==> src/rtl/cpu_step_ctrl.sv <==
// cpu_step_ctrl: run/step/halt controller for the MIPS core clock-enable.
// A programmable divider paces a one-cycle cpu_en pulse: one pulse every
// div_r clocks while in RUN, or exactly one pulse per step_req rising edge
// accepted in IDLE (STEP). halt_req forces HALTED from any state.
//
// Optional feature: define CYCLE_COUNT_EN to add the cycle_cnt output, a
// CNT_W-bit wrapping count of issued cpu_en pulses (cleared only by reset).
module cpu_step_ctrl #(
  parameter int DIV_W       = 16,
  parameter int DIV_DEFAULT = 10,
  parameter int CNT_W       = 32
) (
  input  logic             clk,
  input  logic             rst_n,
  input  logic             run_req,
  input  logic             step_req,
  input  logic             halt_req,
  input  logic             div_ld,
  input  logic [DIV_W-1:0] div_val,
  output logic             cpu_en,
  output logic             busy,
  output logic             halted,
  output logic [1:0]       state_o
`ifdef CYCLE_COUNT_EN
  ,
  output logic [CNT_W-1:0] cycle_cnt
`endif
);

  typedef enum logic [1:0] {
    IDLE   = 2'b00,
    RUN    = 2'b01,
    STEP   = 2'b10,
    HALTED = 2'b11
  } state_t;

  state_t           state;
  state_t           state_nxt;
  logic [DIV_W-1:0] cnt;
  logic [DIV_W-1:0] cnt_nxt;
  logic [DIV_W-1:0] div_r;
  logic             step_d;
  logic             step_edge;
  logic             active;
  logic             tick;
  logic             pulse_nxt;

  // Next-state, divider tick and pulse decision; halt beats run beats step.
  always_comb begin
    state_nxt = state;
    step_edge = step_req & ~step_d;
    active    = (state == RUN) || (state == STEP);
    // div_r is never zero, so div_r-1 is the last count of each period.
    tick      = active && (cnt == (div_r - DIV_W'(1)));

    case (state)
      IDLE: begin
        if (halt_req)       state_nxt = HALTED;
        else if (run_req)   state_nxt = RUN;
        else if (step_edge) state_nxt = STEP;
      end
      RUN: begin
        if (halt_req)      state_nxt = HALTED;
        else if (!run_req) state_nxt = IDLE;
      end
      STEP: begin
        // run_req has no say here; the step either completes or is aborted.
        if (halt_req)  state_nxt = HALTED;
        else if (tick) state_nxt = IDLE;
      end
      HALTED: begin
        if (!halt_req && !run_req) state_nxt = IDLE;
      end
      default: state_nxt = IDLE;
    endcase

    // A pulse is issued only when the period ends without leaving RUN, or
    // when the single step completes; any abort or exit edge drops it.
    pulse_nxt = tick && (((state == RUN) && (state_nxt == RUN)) ||
                         ((state == STEP) && (state_nxt == IDLE)));

    // The counter restarts on any state change, so every RUN/STEP entry
    // sees a full div_r period before its first pulse.
    if (!active || (state_nxt != state) || tick) cnt_nxt = '0;
    else                                           cnt_nxt = cnt + DIV_W'(1);
  end

  // State register, divider counter, registered enable and step edge history.
  always_ff @(posedge clk or negedge rst_n) begin
    if (!rst_n) begin
      state  <= IDLE;
      cnt    <= '0;
      cpu_en <= 1'b0;
      step_d <= 1'b0;
    end else begin
      state  <= state_nxt;
      cnt    <= cnt_nxt;
      cpu_en <= pulse_nxt;
      step_d <= step_req;
    end
  end

  // Divisor register: writable only while the core is not being clocked; a
  // zero divisor is promoted to 1 (enable every cycle).
  always_ff @(posedge clk or negedge rst_n) begin
    if (!rst_n) begin
      div_r <= DIV_W'(DIV_DEFAULT);
    end else if (div_ld && !active) begin
      div_r <= (div_val == '0) ? DIV_W'(1) : div_val;
    end
  end

`ifdef CYCLE_COUNT_EN
  // Issued-pulse counter; wraps naturally at 2^CNT_W.
  always_ff @(posedge clk or negedge rst_n) begin
    if (!rst_n) begin
      cycle_cnt <= '0;
    end else if (cpu_en) begin
      cycle_cnt <= cycle_cnt + CNT_W'(1);
    end
  end
`endif

  assign state_o = state;
  assign busy    = (state == RUN) || (state == STEP);
  assign halted  = (state == HALTED);

endmodule

==> config.mk <==
export PLATFORM = ihp-sg13g2
export DESIGN_NAME = cpu_step_ctrl
export DESIGN_NICKNAME = d
export VERILOG_FILES = /design/src/rtl/cpu_step_ctrl.sv
export SDC_FILE = /design/constraint.sdc
export NUM_CORES = 1
export LEC_CHECK = 0
export ABC_AREA = 1
export BUFFER_PORTS_ARGS = -buffer_cell sg13g2_buf_2
export CELL_PAD_IN_SITES_DETAIL_PLACEMENT = 2
export CELL_PAD_IN_SITES_GLOBAL_PLACEMENT = 2
export CORE_ASPECT_RATIO = 2
export CORE_MARGIN = 18
export CORE_UTILIZATION = 35
export DETAILED_ROUTE_END_ITERATION = 8
export PLACE_DENSITY = 0.85
export SLEW_MARGIN = 20
export SYNTH_ARGS = -nofsm -noshare
export SYNTH_HDL_FRONTEND = slang
export SYNTH_SLANG_ARGS = --single-unit
==> constraint.sdc <==
create_clock -name clk -period 2.45 [get_ports clk]
set_input_delay 0.1225 -clock clk [delete_from_list [all_inputs] [get_ports clk]]
set_output_delay 0.1225 -clock clk [all_outputs]
set_load 0.005 [all_outputs]
== Word-level counts from Yosys, hierarchy flattened ==
Cells that the tools add are included.

* Reduce and logical (&&, ||, !) cells: 16
* Eq/ne operators: 6
* Bitwise gates (word level): 2
* Add/subtract/negate cells: 2
* Mux-type cells: 11

{| class="wikitable"
|+ Operators with widths
! kind !! number
|-
| 16-bit two-way mux || 2
|-
| 16-bit by 1-bit adder with 16-bit output, second input constant || 1
|-
| 16-bit equality test || 1
|-
| 16-bit zero test || 1
|-
| 2-bit two-way mux || 8
|-
| 16-bit by 1-bit subtractor with 16-bit output, second input constant || 1
|-
| 2-bit case mux with 4 select lines || 1
|-
| 1-bit logical AND || 6
|-
| 2-bit by 1-bit equality test with 1-bit output, second input constant || 2
|-
| 2-bit equality test, second input constant || 2
|-
| 2-bit zero test || 2
|-
| 1-bit logical OR || 4
|-
| 1-bit zero test || 3
|-
| 2-bit != test || 1
|-
| 1-bit AND || 1
|-
| 1-bit NOT || 1
|}

* Register bits after elaboration: 36
* Output and inout bits: 5

== Logic depth before layout (Yosys ltp) ==
Gate-level depths: netlist of run 1.

* Depth in word-level cells: 10
* Depth in mapped cells: 23
* Gate-level depth less buffers: 22

== Worst setup path after synthesis of run 1 ==
No wires, ideal clock.

* Kind: reg-to-reg
* From: register div_r[1]
* To: register cnt[11]
* Cell stages (with the launch flop): 18
* Clock period less this slack: 1.747 ns
* Buffers on the path: 1
* Setup time: 0.118 ns
* Arrival time: 1.629 ns
* Setup slack: 0.703 ns
* Cells stage by stage: dfrbpq_1 > inv_4 > nor3_2 > nand4_1 > nor3_2 > nand4_1 > nor3_2 > inv_1 > nand2_1 > nand2_1 > nand2_1 > nor2b_1 > nand3_1 > nand2_1 > nand3_1 > nand2_2 > buf_8 > nor2b_1

* Word-level cells in the longest chain between the ends: 10

{| class="wikitable"
|+ Ends and longest elaborated chain
! item !! RTL line !! source
|-
| start, declared || 41 || <nowiki>logic [DIV_W-1:0] div_r;</nowiki>
|-
| start signal, assigned || 107 || <nowiki>div_r <= DIV_W'(DIV_DEFAULT);</nowiki>
|-
| start signal, assigned || 109 || <nowiki>div_r <= (div_val == '0) ? DIV_W'(1) : div_val;</nowiki>
|-
| 16-bit by 1-bit subtractor with 16-bit output (*) || 54 || <nowiki>tick = active && (cnt == (div_r - DIV_W'(1)));</nowiki>
|-
| 16-bit equality test (*) || 54 ||
|-
| 1-bit logical AND (*) || 54 ||
|-
| 2-bit two-way mux || 69 || <nowiki>else if (tick) state_nxt = IDLE;</nowiki>
|-
| 2-bit two-way mux || 68 || <nowiki>if (halt_req) state_nxt = HALTED;</nowiki>
|-
| 2-bit case mux with 4 select lines || 56 || <nowiki>case (state)</nowiki>
|-
| 2-bit != test || 84 || <nowiki>if (!active || (state_nxt != state) || tick) cnt_nxt = '0;</nowiki>
|-
| 1-bit logical OR || 84 ||
|-
| 1-bit logical OR (*) || 84 ||
|-
| 16-bit two-way mux (*) || 84 ||
|-
| net cnt_nxt[11] || 40 || <nowiki>logic [DIV_W-1:0] cnt_nxt;</nowiki>
|-
| end signal, assigned || 97 || <nowiki>cnt <= cnt_nxt;</nowiki>
|-
| end, declared || 39 || <nowiki>logic [DIV_W-1:0] cnt;</nowiki>
|}

The timed path passes the listed nets; every way through them passes the cells marked *.
A chain may end at the register's enable or synchronous reset.

== Worst setup path after layout of run 1 ==
* From: register div_r[1]
* To: register cnt[6]

The elaborated chain is that of the path after synthesis.

==> flow_summary.ini, run 1 <==
[worst_hold_path]
hold_class = input pin to flip-flop
min_from = step_req

[setup_path]
worstPathMaxFanout = 8
crit_path_cell_trace = inv_4 > nor3_2 > nand4_1 > nor3_2 > nand4_1 > buf_2 > nor3_2 > nand2_1 > a21oi_1 > nand2_1 > nand2_1 > nand3_1 > nand2_1 > nand3_1 > nand2_2 > buf_2 > nor2b_1
crit-reg2reg-launch = div_r[1]$_DFFE_PN1P_
start_kind = flip-flop
critPathCaptureType = flip-flop
required_ns = 2.51
slowest_delay_ns = 0.23
cp_num_buf_inv = 3
crit_top_cell = nand2_1
cpLargestDelayFamily = simple AND/OR/NAND/NOR gates
crit_slowest_cell = dfrbpq_1
critPathArrivalTime_ns = 2.23
critPathKind = flip-flop to flip-flop
cp-startpoint = div_r[1]$_DFFE_PN1P_

[pwr]
power.density_nw_per_um2 = 339
pwr-share-comb_pct = 10.3
swShare_pct = 19.0
ir_worst_vdd_uv = 2990
p_leak_nw = 388
p_seq_share_pct = 59.4
power.switching_mw = 0.275
power_mw = 1.45
clkPwrFrac_pct = 30.3
p_int_mw = 1.17

[routing]
vias = 1759
drc = 0
vias_per_cell = 5.69
drtPass1Iterations = 4
drt_iter0_drc = 93
routedWlPerCell_um = 26.4
ant_nets = 0
drt_wl_total_um = 8150

[grt]
metal4_usage_pct = 0
grtUsageTotal_pct = 6.13
antenna_found_initial = 0
busiest_layer = Metal2
grt_pass1_wl_um = 12700
use_metal2_pct = 20.1
grt.overflow.total = 0
grt_max_degree = 9
use_metal3_pct = 6.32
grt_pass1_vias = 1843

[timing]
setup_ws_ns = 0.281
clock_skew_ns = 0.00223
holdWs_ns = 0.0468
rsz0062_at_grt = no
fin_setup_tns_ns = 0
fin_crit_ns = 2.17
finalCritPeriodShare_pct = 88.6
drv_slew = 0
drv_fanout = 0
worst_pin_slew_ns = 0.250
max_freq_ghz = 0.461
relSlewSlack_pct = 90.0
setup_violations = 0
hold_viol = 0

[layout]
n_antenna_cell = 0
fin_cells = 309
layout-drive-gt1-share_pct = 14.2
area_growth_pct = 14.3
nets = 329
final_common_cell = nand2_1
fillCellCount = 754
final_cell_mix = nand2_1, dfrbpq_1, inv_1

[cts]
cts_hold_buf = 0
cts_tree = built
path_clk_slew_ns = 0.03
numCtsBuffers = 9
clock_latency_ns = 0.17
htreeDepth = 3
cts_root_buffer = buf_8
cts_buffer_depth = 2
cts_sinks = 36

[place]
gp_congestion = 0.497
post-place-ws_ns = 0.163
dpl.hpwl_um = 6800
dpl.cell_count = 293
io_buffers = 26

[die]
core_um2 = 10400
die-area_um2 = 19900
start_util_pct = 35.9
die_h_um = 182
pin_count = 27
n_tap_cell = 0
num_rows = 38
die_w_um = 109

[synthesis]
synth.avg_cell_area_um2 = 14.4
synth_fp_nets = 282
synthCells = 260
ys_seq_area_share_pct = 47.2
synth.distinct_cells = 24
yosysTopAreaCell = dfrbpq_1
ys_warn_count = 1
yosysTopAreaCellShare_pct = 47.2
synth_area_leaders = dfrbpq_1, nand2_1, xnor2_1, nor2_1, nor2b_1
synth-seq-cells = 36
netlist_area_um2 = 3740

[run_status]
outcome = completed

[run]
drv_cap = 0
[power groups by stage]
stage / clock [mW] / combinational [mW] / sequential, mW
2_1_floorplan: 0 / 0.0968 / 0.859
3_3_place_gp: 0 / 0.143 / 0.863
3_5_place_dp: 0 / 0.149 / 0.866
4_1_cts: 0.446 / 0.151 / 0.860
5_1_grt: 0.469 / 0.170 / 0.863
6_report: 0.438 / 0.149 / 0.860
[state kept, by name, indices dropped and copies added (netlist names)]
name and count:
cnt 16, cpu_en 1, div_r 16, state_o 2, step_d 1
[worst paths after layout]
kind,end,slack (ns),cells past startpoint
setup / recovery,cnt[6]$_DFF_PN0_,0.28,17
hold / removal,step_d$_DFF_PN0_,0.05,1
setup reg to reg,cnt[6]$_DFF_PN0_,0.28,17
hold reg to reg,div_r[10]$_DFFE_PN0P_,0.33,2
max in group asynchronous,div_r[7]$_DFFE_PN0P_,1.75,3
min in group asynchronous,cpu_en$_DFF_PN0_,0.15,1
[synthesized netlist by cell type (all sizes together)]
library cell and number:
nor3 4, inv 31, nand2b 1, and2 1
a21o 1, o21ai 4, xnor2 18, nor2b 21
nand4 4, nor2 28, nand2 67, xor2 7
nand3 12, a21oi 12, buf 4, nor4 5
a22oi 1, dfrbpq 36, mux2 3
[stage by stage]
step	cell area, um^2	utilization (%)
2_1_floorplan	3740	-
3_3_place_gp	4010	38.5
3_5_place_dp	4010	38.5
4_1_cts	4240	40.8
5_1_grt	4270	41.0
6_report	4270	41.0
[logic make-up after synthesis]
| group | after synthesis | synth area share, % |
|---|---|---|
| xor gates and xnor gates | 25 | 9.70 |
| DFF | 36 | 47.2 |
| buffers and inverters | 35 | 5.87 |
| muxes | 3 | 1.46 |
| AOI/OAI and AO/OA | 18 | 4.51 |
| and+or+nand+nor | 143 | 31.3 |
[area by class of cell]
type / count / area [um^2] / area share, %
clock inverter: 4 / 21.8 / 0.510
timing repair buffer: 40 / 341 / 7.98
multi-input combinational: 189 / 1760 / 41.2
sequential: 36 / 1760 / 41.3
clock buffer: 9 / 212 / 4.97
inverter: 31 / 174 / 4.08
[per-layer routing]
metal	routed length, um	vias to the layer above
Metal2	5680	797
Metal1	-	942
Metal5	0	-
Metal4	109	0
Metal3	2370	20
[repair_timing]
action,in CTS,in global routing
setup endpoints to repair,0,10
resized for setup,0,2
setup buffers,0,3
Note: power is estimated with default switching activity, not from simulation.
==> run 2: changes to the inputs <==
Settings changed: CORE_ASPECT_RATIO 2 to 1.5.
==> run 2 against run 1 <==
Worst setup slack improved by 0.048 ns. Sequential power decreased by 0.6%. Critical path type unchanged. Flip-flop and latch count unchanged. Via count decreased by 3.9%. Worst hold slack improved by 0.011 ns. Total power decreased by 11%. Register-to-register slack improved by 0.05 ns.
==> flow_summary.ini, run 2 (same netlist as run 1, synthesis figures left out) <==
[setup_path]
critPathArrivalTime_ns = 2.22
crit_slowest_cell = dfrbpq_1
slowest_delay_ns = 0.22
critPathKind = flip-flop to flip-flop
start_kind = flip-flop
crit_path_cell_trace = nand2_1 > nor2_1 > nand2_1 > nor2_2 > nand2_1 > nor2_1 > nand2_1 > nor2_1 > nand2_1 > nor2_1 > nand2_1 > nor2_1 > nand2_1 > nor2_1 > xor2_1 > nor2b_1
worstPathMaxFanout = 4
crit-reg2reg-launch = cnt[0]$_DFF_PN0_
cp_num_buf_inv = 0
cpLargestDelayFamily = simple AND/OR/NAND/NOR gates
required_ns = 2.55
critPathCaptureType = flip-flop
crit_top_cell = nand2_1
cp-startpoint = cnt[0]$_DFF_PN0_

[die]
pin_count = 27
die_h_um = 163
start_util_pct = 35.7
die_w_um = 120
num_rows = 33
n_tap_cell = 0
die-area_um2 = 19600
core_um2 = 10500

[timing]
fin_crit_ns = 2.12
rsz0062_at_grt = no
setup_violations = 0
relSlewSlack_pct = 90.6
drv_fanout = 0
holdWs_ns = 0.0581
setup_ws_ns = 0.329
finalCritPeriodShare_pct = 86.6
hold_viol = 0
max_freq_ghz = 0.471
clock_skew_ns = 0.00470
worst_pin_slew_ns = 0.237
fin_setup_tns_ns = 0
drv_slew = 0

[layout]
final_common_cell = nand2_1
layout-drive-gt1-share_pct = 14.6
finish.utilization_pct = 40.0
nets = 328
n_antenna_cell = 0
area_growth_pct = 12.2
final_cell_mix = nand2_1, dfrbpq_1, inv_1
fillCellCount = 739

[run_status]
outcome = completed

[run]
drv_cap = 0

[worst_hold_path]
min_from = div_val[3]
hold_class = input pin to flip-flop

[routing]
drtPass1Iterations = 4
drt_wl_total_um = 7320
vias = 1691
drc = 0
drt_iter0_drc = 99
routedWlPerCell_um = 23.8
ant_nets = 0
vias_per_cell = 5.49

[place]
gp_congestion = 0.507
post-place-ws_ns = 0.199
io_buffers = 26
dpl.hpwl_um = 5930

[pwr]
power_mw = 1.28
power.density_nw_per_um2 = 306
ir_worst_vdd_uv = 4060
p_int_mw = 1.03
swShare_pct = 19.4
power.switching_mw = 0.250
p_seq_share_pct = 66.6
p_leak_nw = 397
pwr-share-comb_pct = 11.3
clkPwrFrac_pct = 22.1

[cts]
numCtsBuffers = 9
clock_latency_ns = 0.23
cts_sinks = 36
cts_buffer_depth = 2
htreeDepth = 3
path_clk_slew_ns = 0.04
cts_tree = built
cts_root_buffer = buf_4

[grt]
grt.overflow.total = 0
grt_pass1_wl_um = 12000
grt_max_degree = 9
antenna_found_initial = 0
grtUsageTotal_pct = 5.70
grt_pass1_vias = 1845
## run 2: worst register-to-register path: stages, from the launching register on
cell and delay (ns):
dfrbpq_1 0.22, nand2_1 0.11, nor2_1 0.14, nand2_1 0.13, nor2_2 0.09, nand2_1 0.09
nor2_1 0.12, nand2_1 0.11, nor2_1 0.13, nand2_1 0.10, nor2_1 0.10, nand2_1 0.13
nor2_1 0.12, nand2_1 0.10, nor2_1 0.09, xor2_1 0.11, nor2b_1 0.11
## run 2: layout make-up
class,count,area (um^2),area share [%]
clock inverter,4,21.8,0.519
inverter,31,174,4.15
clock buffer,9,131,3.11
sequential,36,1760,42.0
multi-input combinational,189,1760,42.0
timing repair buffer,39,345,8.22
## run 2: routing by layer
layer / wire length [um] / up-vias / GRT usage, %
Metal1: - / 940 / -
Metal2: 4570 / 736 / 16.8
Metal3: 2550 / 15 / 7.03
Metal4: 189 / 0 / 0
Metal5: 0 / - / 0
## run 2: worst paths after layout
path | endpoint | depth (start not counted) | slack (ns)
min in group asynchronous | cnt[15]$_DFF_PN0_ | 1 | 0.08
max in group asynchronous | cnt[9]$_DFF_PN0_ | 3 | 1.85
max reg2reg | cnt[15]$_DFF_PN0_ | 16 | 0.33
min reg2reg | div_r[5]$_DFFE_PN0P_ | 2 | 0.32
min | div_r[3]$_DFFE_PN1P_ | 2 | 0.06
max | cnt[15]$_DFF_PN0_ | 16 | 0.33
## run 2: stage by stage
step | area [um^2] | cells
floorplan | 3740 | 260
global placement | 4000 | 292
CTS | 4170 | 306
global route | 4190 | 308
finish | 4190 | 308
detailed placement | 4000 | 292
## run 2: what timing repair did
action / CTS / global route
hold endpoints to repair: 1 / 0
hold buffers: 1 / 0
resized for setup: 0 / 2
setup buffers: 0 / 2
endpoints found under the setup margin: 0 / 9
## run 2: power groups by stage
stage | Clock (mW) | Combinational (mW) | Sequential, mW
after CTS | 0.296 | 0.146 | 0.855
after global routing | 0.321 | 0.166 | 0.859
after detailed placement | 0 | 0.144 | 0.865
final | 0.284 | 0.146 | 0.855
after floorplan | 0 | 0.0968 | 0.859
after global placement | 0 | 0.139 | 0.863
==> run 3: changes to the inputs <==
Settings changed: BUFFER_PORTS_ARGS -buffer_cell sg13g2_buf_2 to -buffer_cell sg13g2_buf_4, CORE_MARGIN 18 to default, RECOVER_POWER from default to 100.
==> run 3 against run 2 <==
Count of clock-buffer cells in the layout unchanged. Core utilization is 2.2 points higher. Critical path type unchanged. Sequential power hardly changed. Routed wire length increased by 5.5%. Worst setup slack worse by 0.11 ns. Largest cell class unchanged. Via count up 1.8%. Worst hold slack better by 0.0022 ns. Highest routed layer unchanged. Sequential share of layout area is 2.2 points lower.
==> flow_summary.ini, run 3 (same netlist as run 1, synthesis figures left out) <==
[timing]
clock_skew_ns = 0.00760
relSlewSlack_pct = 90.3
setup_ws_ns = 0.220
fin_setup_tns_ns = 0
max_freq_ghz = 0.448
drv_slew = 0
drv_fanout = 0
setup_violations = 0
hold_viol = 0
worst_pin_slew_ns = 0.242
finalCritPeriodShare_pct = 91.0
fin_crit_ns = 2.23

[setup_path]
crit_path_cell_trace = inv_4 > nor3_2 > nand4_1 > nor3_2 > nand4_1 > nor3_2 > buf_2 > xnor2_1 > xnor2_1 > nand3_1 > nand2_1 > nand3_1 > nand2_2 > buf_1 > nor2b_1
rr_endpoint = cnt[0]$_DFF_PN0_
cp-startpoint = div_r[1]$_DFFE_PN1P_
reg2reg_depth = 15
cpLargestDelayFamily = simple AND/OR/NAND/NOR gates
start_kind = flip-flop
worstPathMaxFanout = 7
crit_top_cell = nor3_2
crit-reg2reg-launch = div_r[1]$_DFFE_PN1P_
required_ns = 2.56
critPathKind = flip-flop to flip-flop
critPathCaptureType = flip-flop
slowest_delay_ns = 0.26
path_depth = 15
rrSetupSlack_ns = 0.22
crit_slowest_cell = nand4_1
endpoint = cnt[0]$_DFF_PN0_
critPathArrivalTime_ns = 2.34
cp_num_buf_inv = 3

[layout]
area_growth_pct = 18.4
final_common_cell = nand2_1
final_cell_mix = nand2_1, dfrbpq_1, inv_1
n_antenna_cell = 0
layout-drive-gt1-share_pct = 11.6
nets = 340

[cts]
htreeDepth = 3
cts_tree = built
cts_root_buffer = buf_4
clock_latency_ns = 0.23
numCtsBuffers = 9
cts_sinks = 36
path_clk_slew_ns = 0.04
cts_buffer_depth = 2

[die]
pin_count = 27
num_rows = 33
n_tap_cell = 0
die_h_um = 162
start_util_pct = 35.7
core_um2 = 10500
die-area_um2 = 19300
die_w_um = 119

[place]
post-place-ws_ns = 0.144
io_buffers = 26
dpl.hpwl_um = 6140
gp_congestion = 0.510

[routing]
drc = 0
vias = 1721
drt_wl_total_um = 7720
routedWlPerCell_um = 24.1
drt_iter0_drc = 55
drtPass1Iterations = 4
ant_nets = 0
vias_per_cell = 5.38

[pwr]
ir_worst_vdd_uv = 3330
power_mw = 1.30
power.density_nw_per_um2 = 293
p_leak_nw = 388

[run]
drv_cap = 0

[grt]
grt_pass1_vias = 1835
grt_pass1_wl_um = 12300
antenna_found_initial = 0
grt.overflow.total = 0
grt_max_degree = 9
grtUsageTotal_pct = 5.84

[worst_hold_path]
whs_path_depth = 2
hold_class = input pin to flip-flop

[run_status]
outcome = completed
run 3: changes by cell type in the layout (fill, tap and decap cells not counted), moves of 6 or more:
| cell | change |
|---|---|
| dlygate4sd2_1 | +6 |
| buf_1 | +14 |
| buf_4 | +19 |
| buf_2 | -28 |
run 3: stage by stage:
step	instance area, um^2	util, %	instances	hold slack, ns
floorplan	3740	-	260	0.155
global placement	4150	39.6	293	0.217
finish	4430	42.3	320	0.0603
detailed placement	4150	39.6	293	0.218
global route	4430	42.3	320	0.0353
CTS	4320	41.2	307	0.0477
run 3: where the power goes:
group | total (mW) | switching [mW] | internal (mW)
Sequential | 0.857 | 0.0235 | 0.833
Clock | 0.280 | 0.140 | 0.139
Combinational | 0.161 | 0.0860 | 0.0746
run 3: area by class of cell:
class	instances	area, um^2
fill	726	6050
sequential	36	1770
multi-input combinational	189	1760
timing repair buffer	51	579
inverter	31	174
clock buffer	9	131
clock inverter	4	21.8
run 3: how the worst min path moves through the flow:
stage                     startpoint              endpoint  slack [ns]
after CTS                 div_val[3]  div_r[3]$_DFFE_PN1P_        0.05
final                     div_val[3]  div_r[3]$_DFFE_PN1P_        0.06
after global routing      div_val[3]  div_r[3]$_DFFE_PN1P_        0.04
after floorplan             step_req      step_d$_DFF_PN0_        0.15
after global placement      step_req      step_d$_DFF_PN0_        0.22
after detailed placement    step_req      step_d$_DFF_PN0_        0.22
run 3: routing by layer:
layer   share of wire (%)  vias up  track usage [%]  wire length (um)
Metal4               0.66        0                0                51
Metal2                 66      750             17.6              5090
Metal1                  -      965                -                 -
Metal5                  0        -                0                 0
Metal3                 33        6             6.96              2570
run 3: timing repair:
item                                   in CTS  in global routing
setup buffers                               0                 13
setup endpoints to repair                   0                 10
hold buffers                                1                  0
endpoints found under the hold margin       1                  0
gates resized for setup                     0                  4
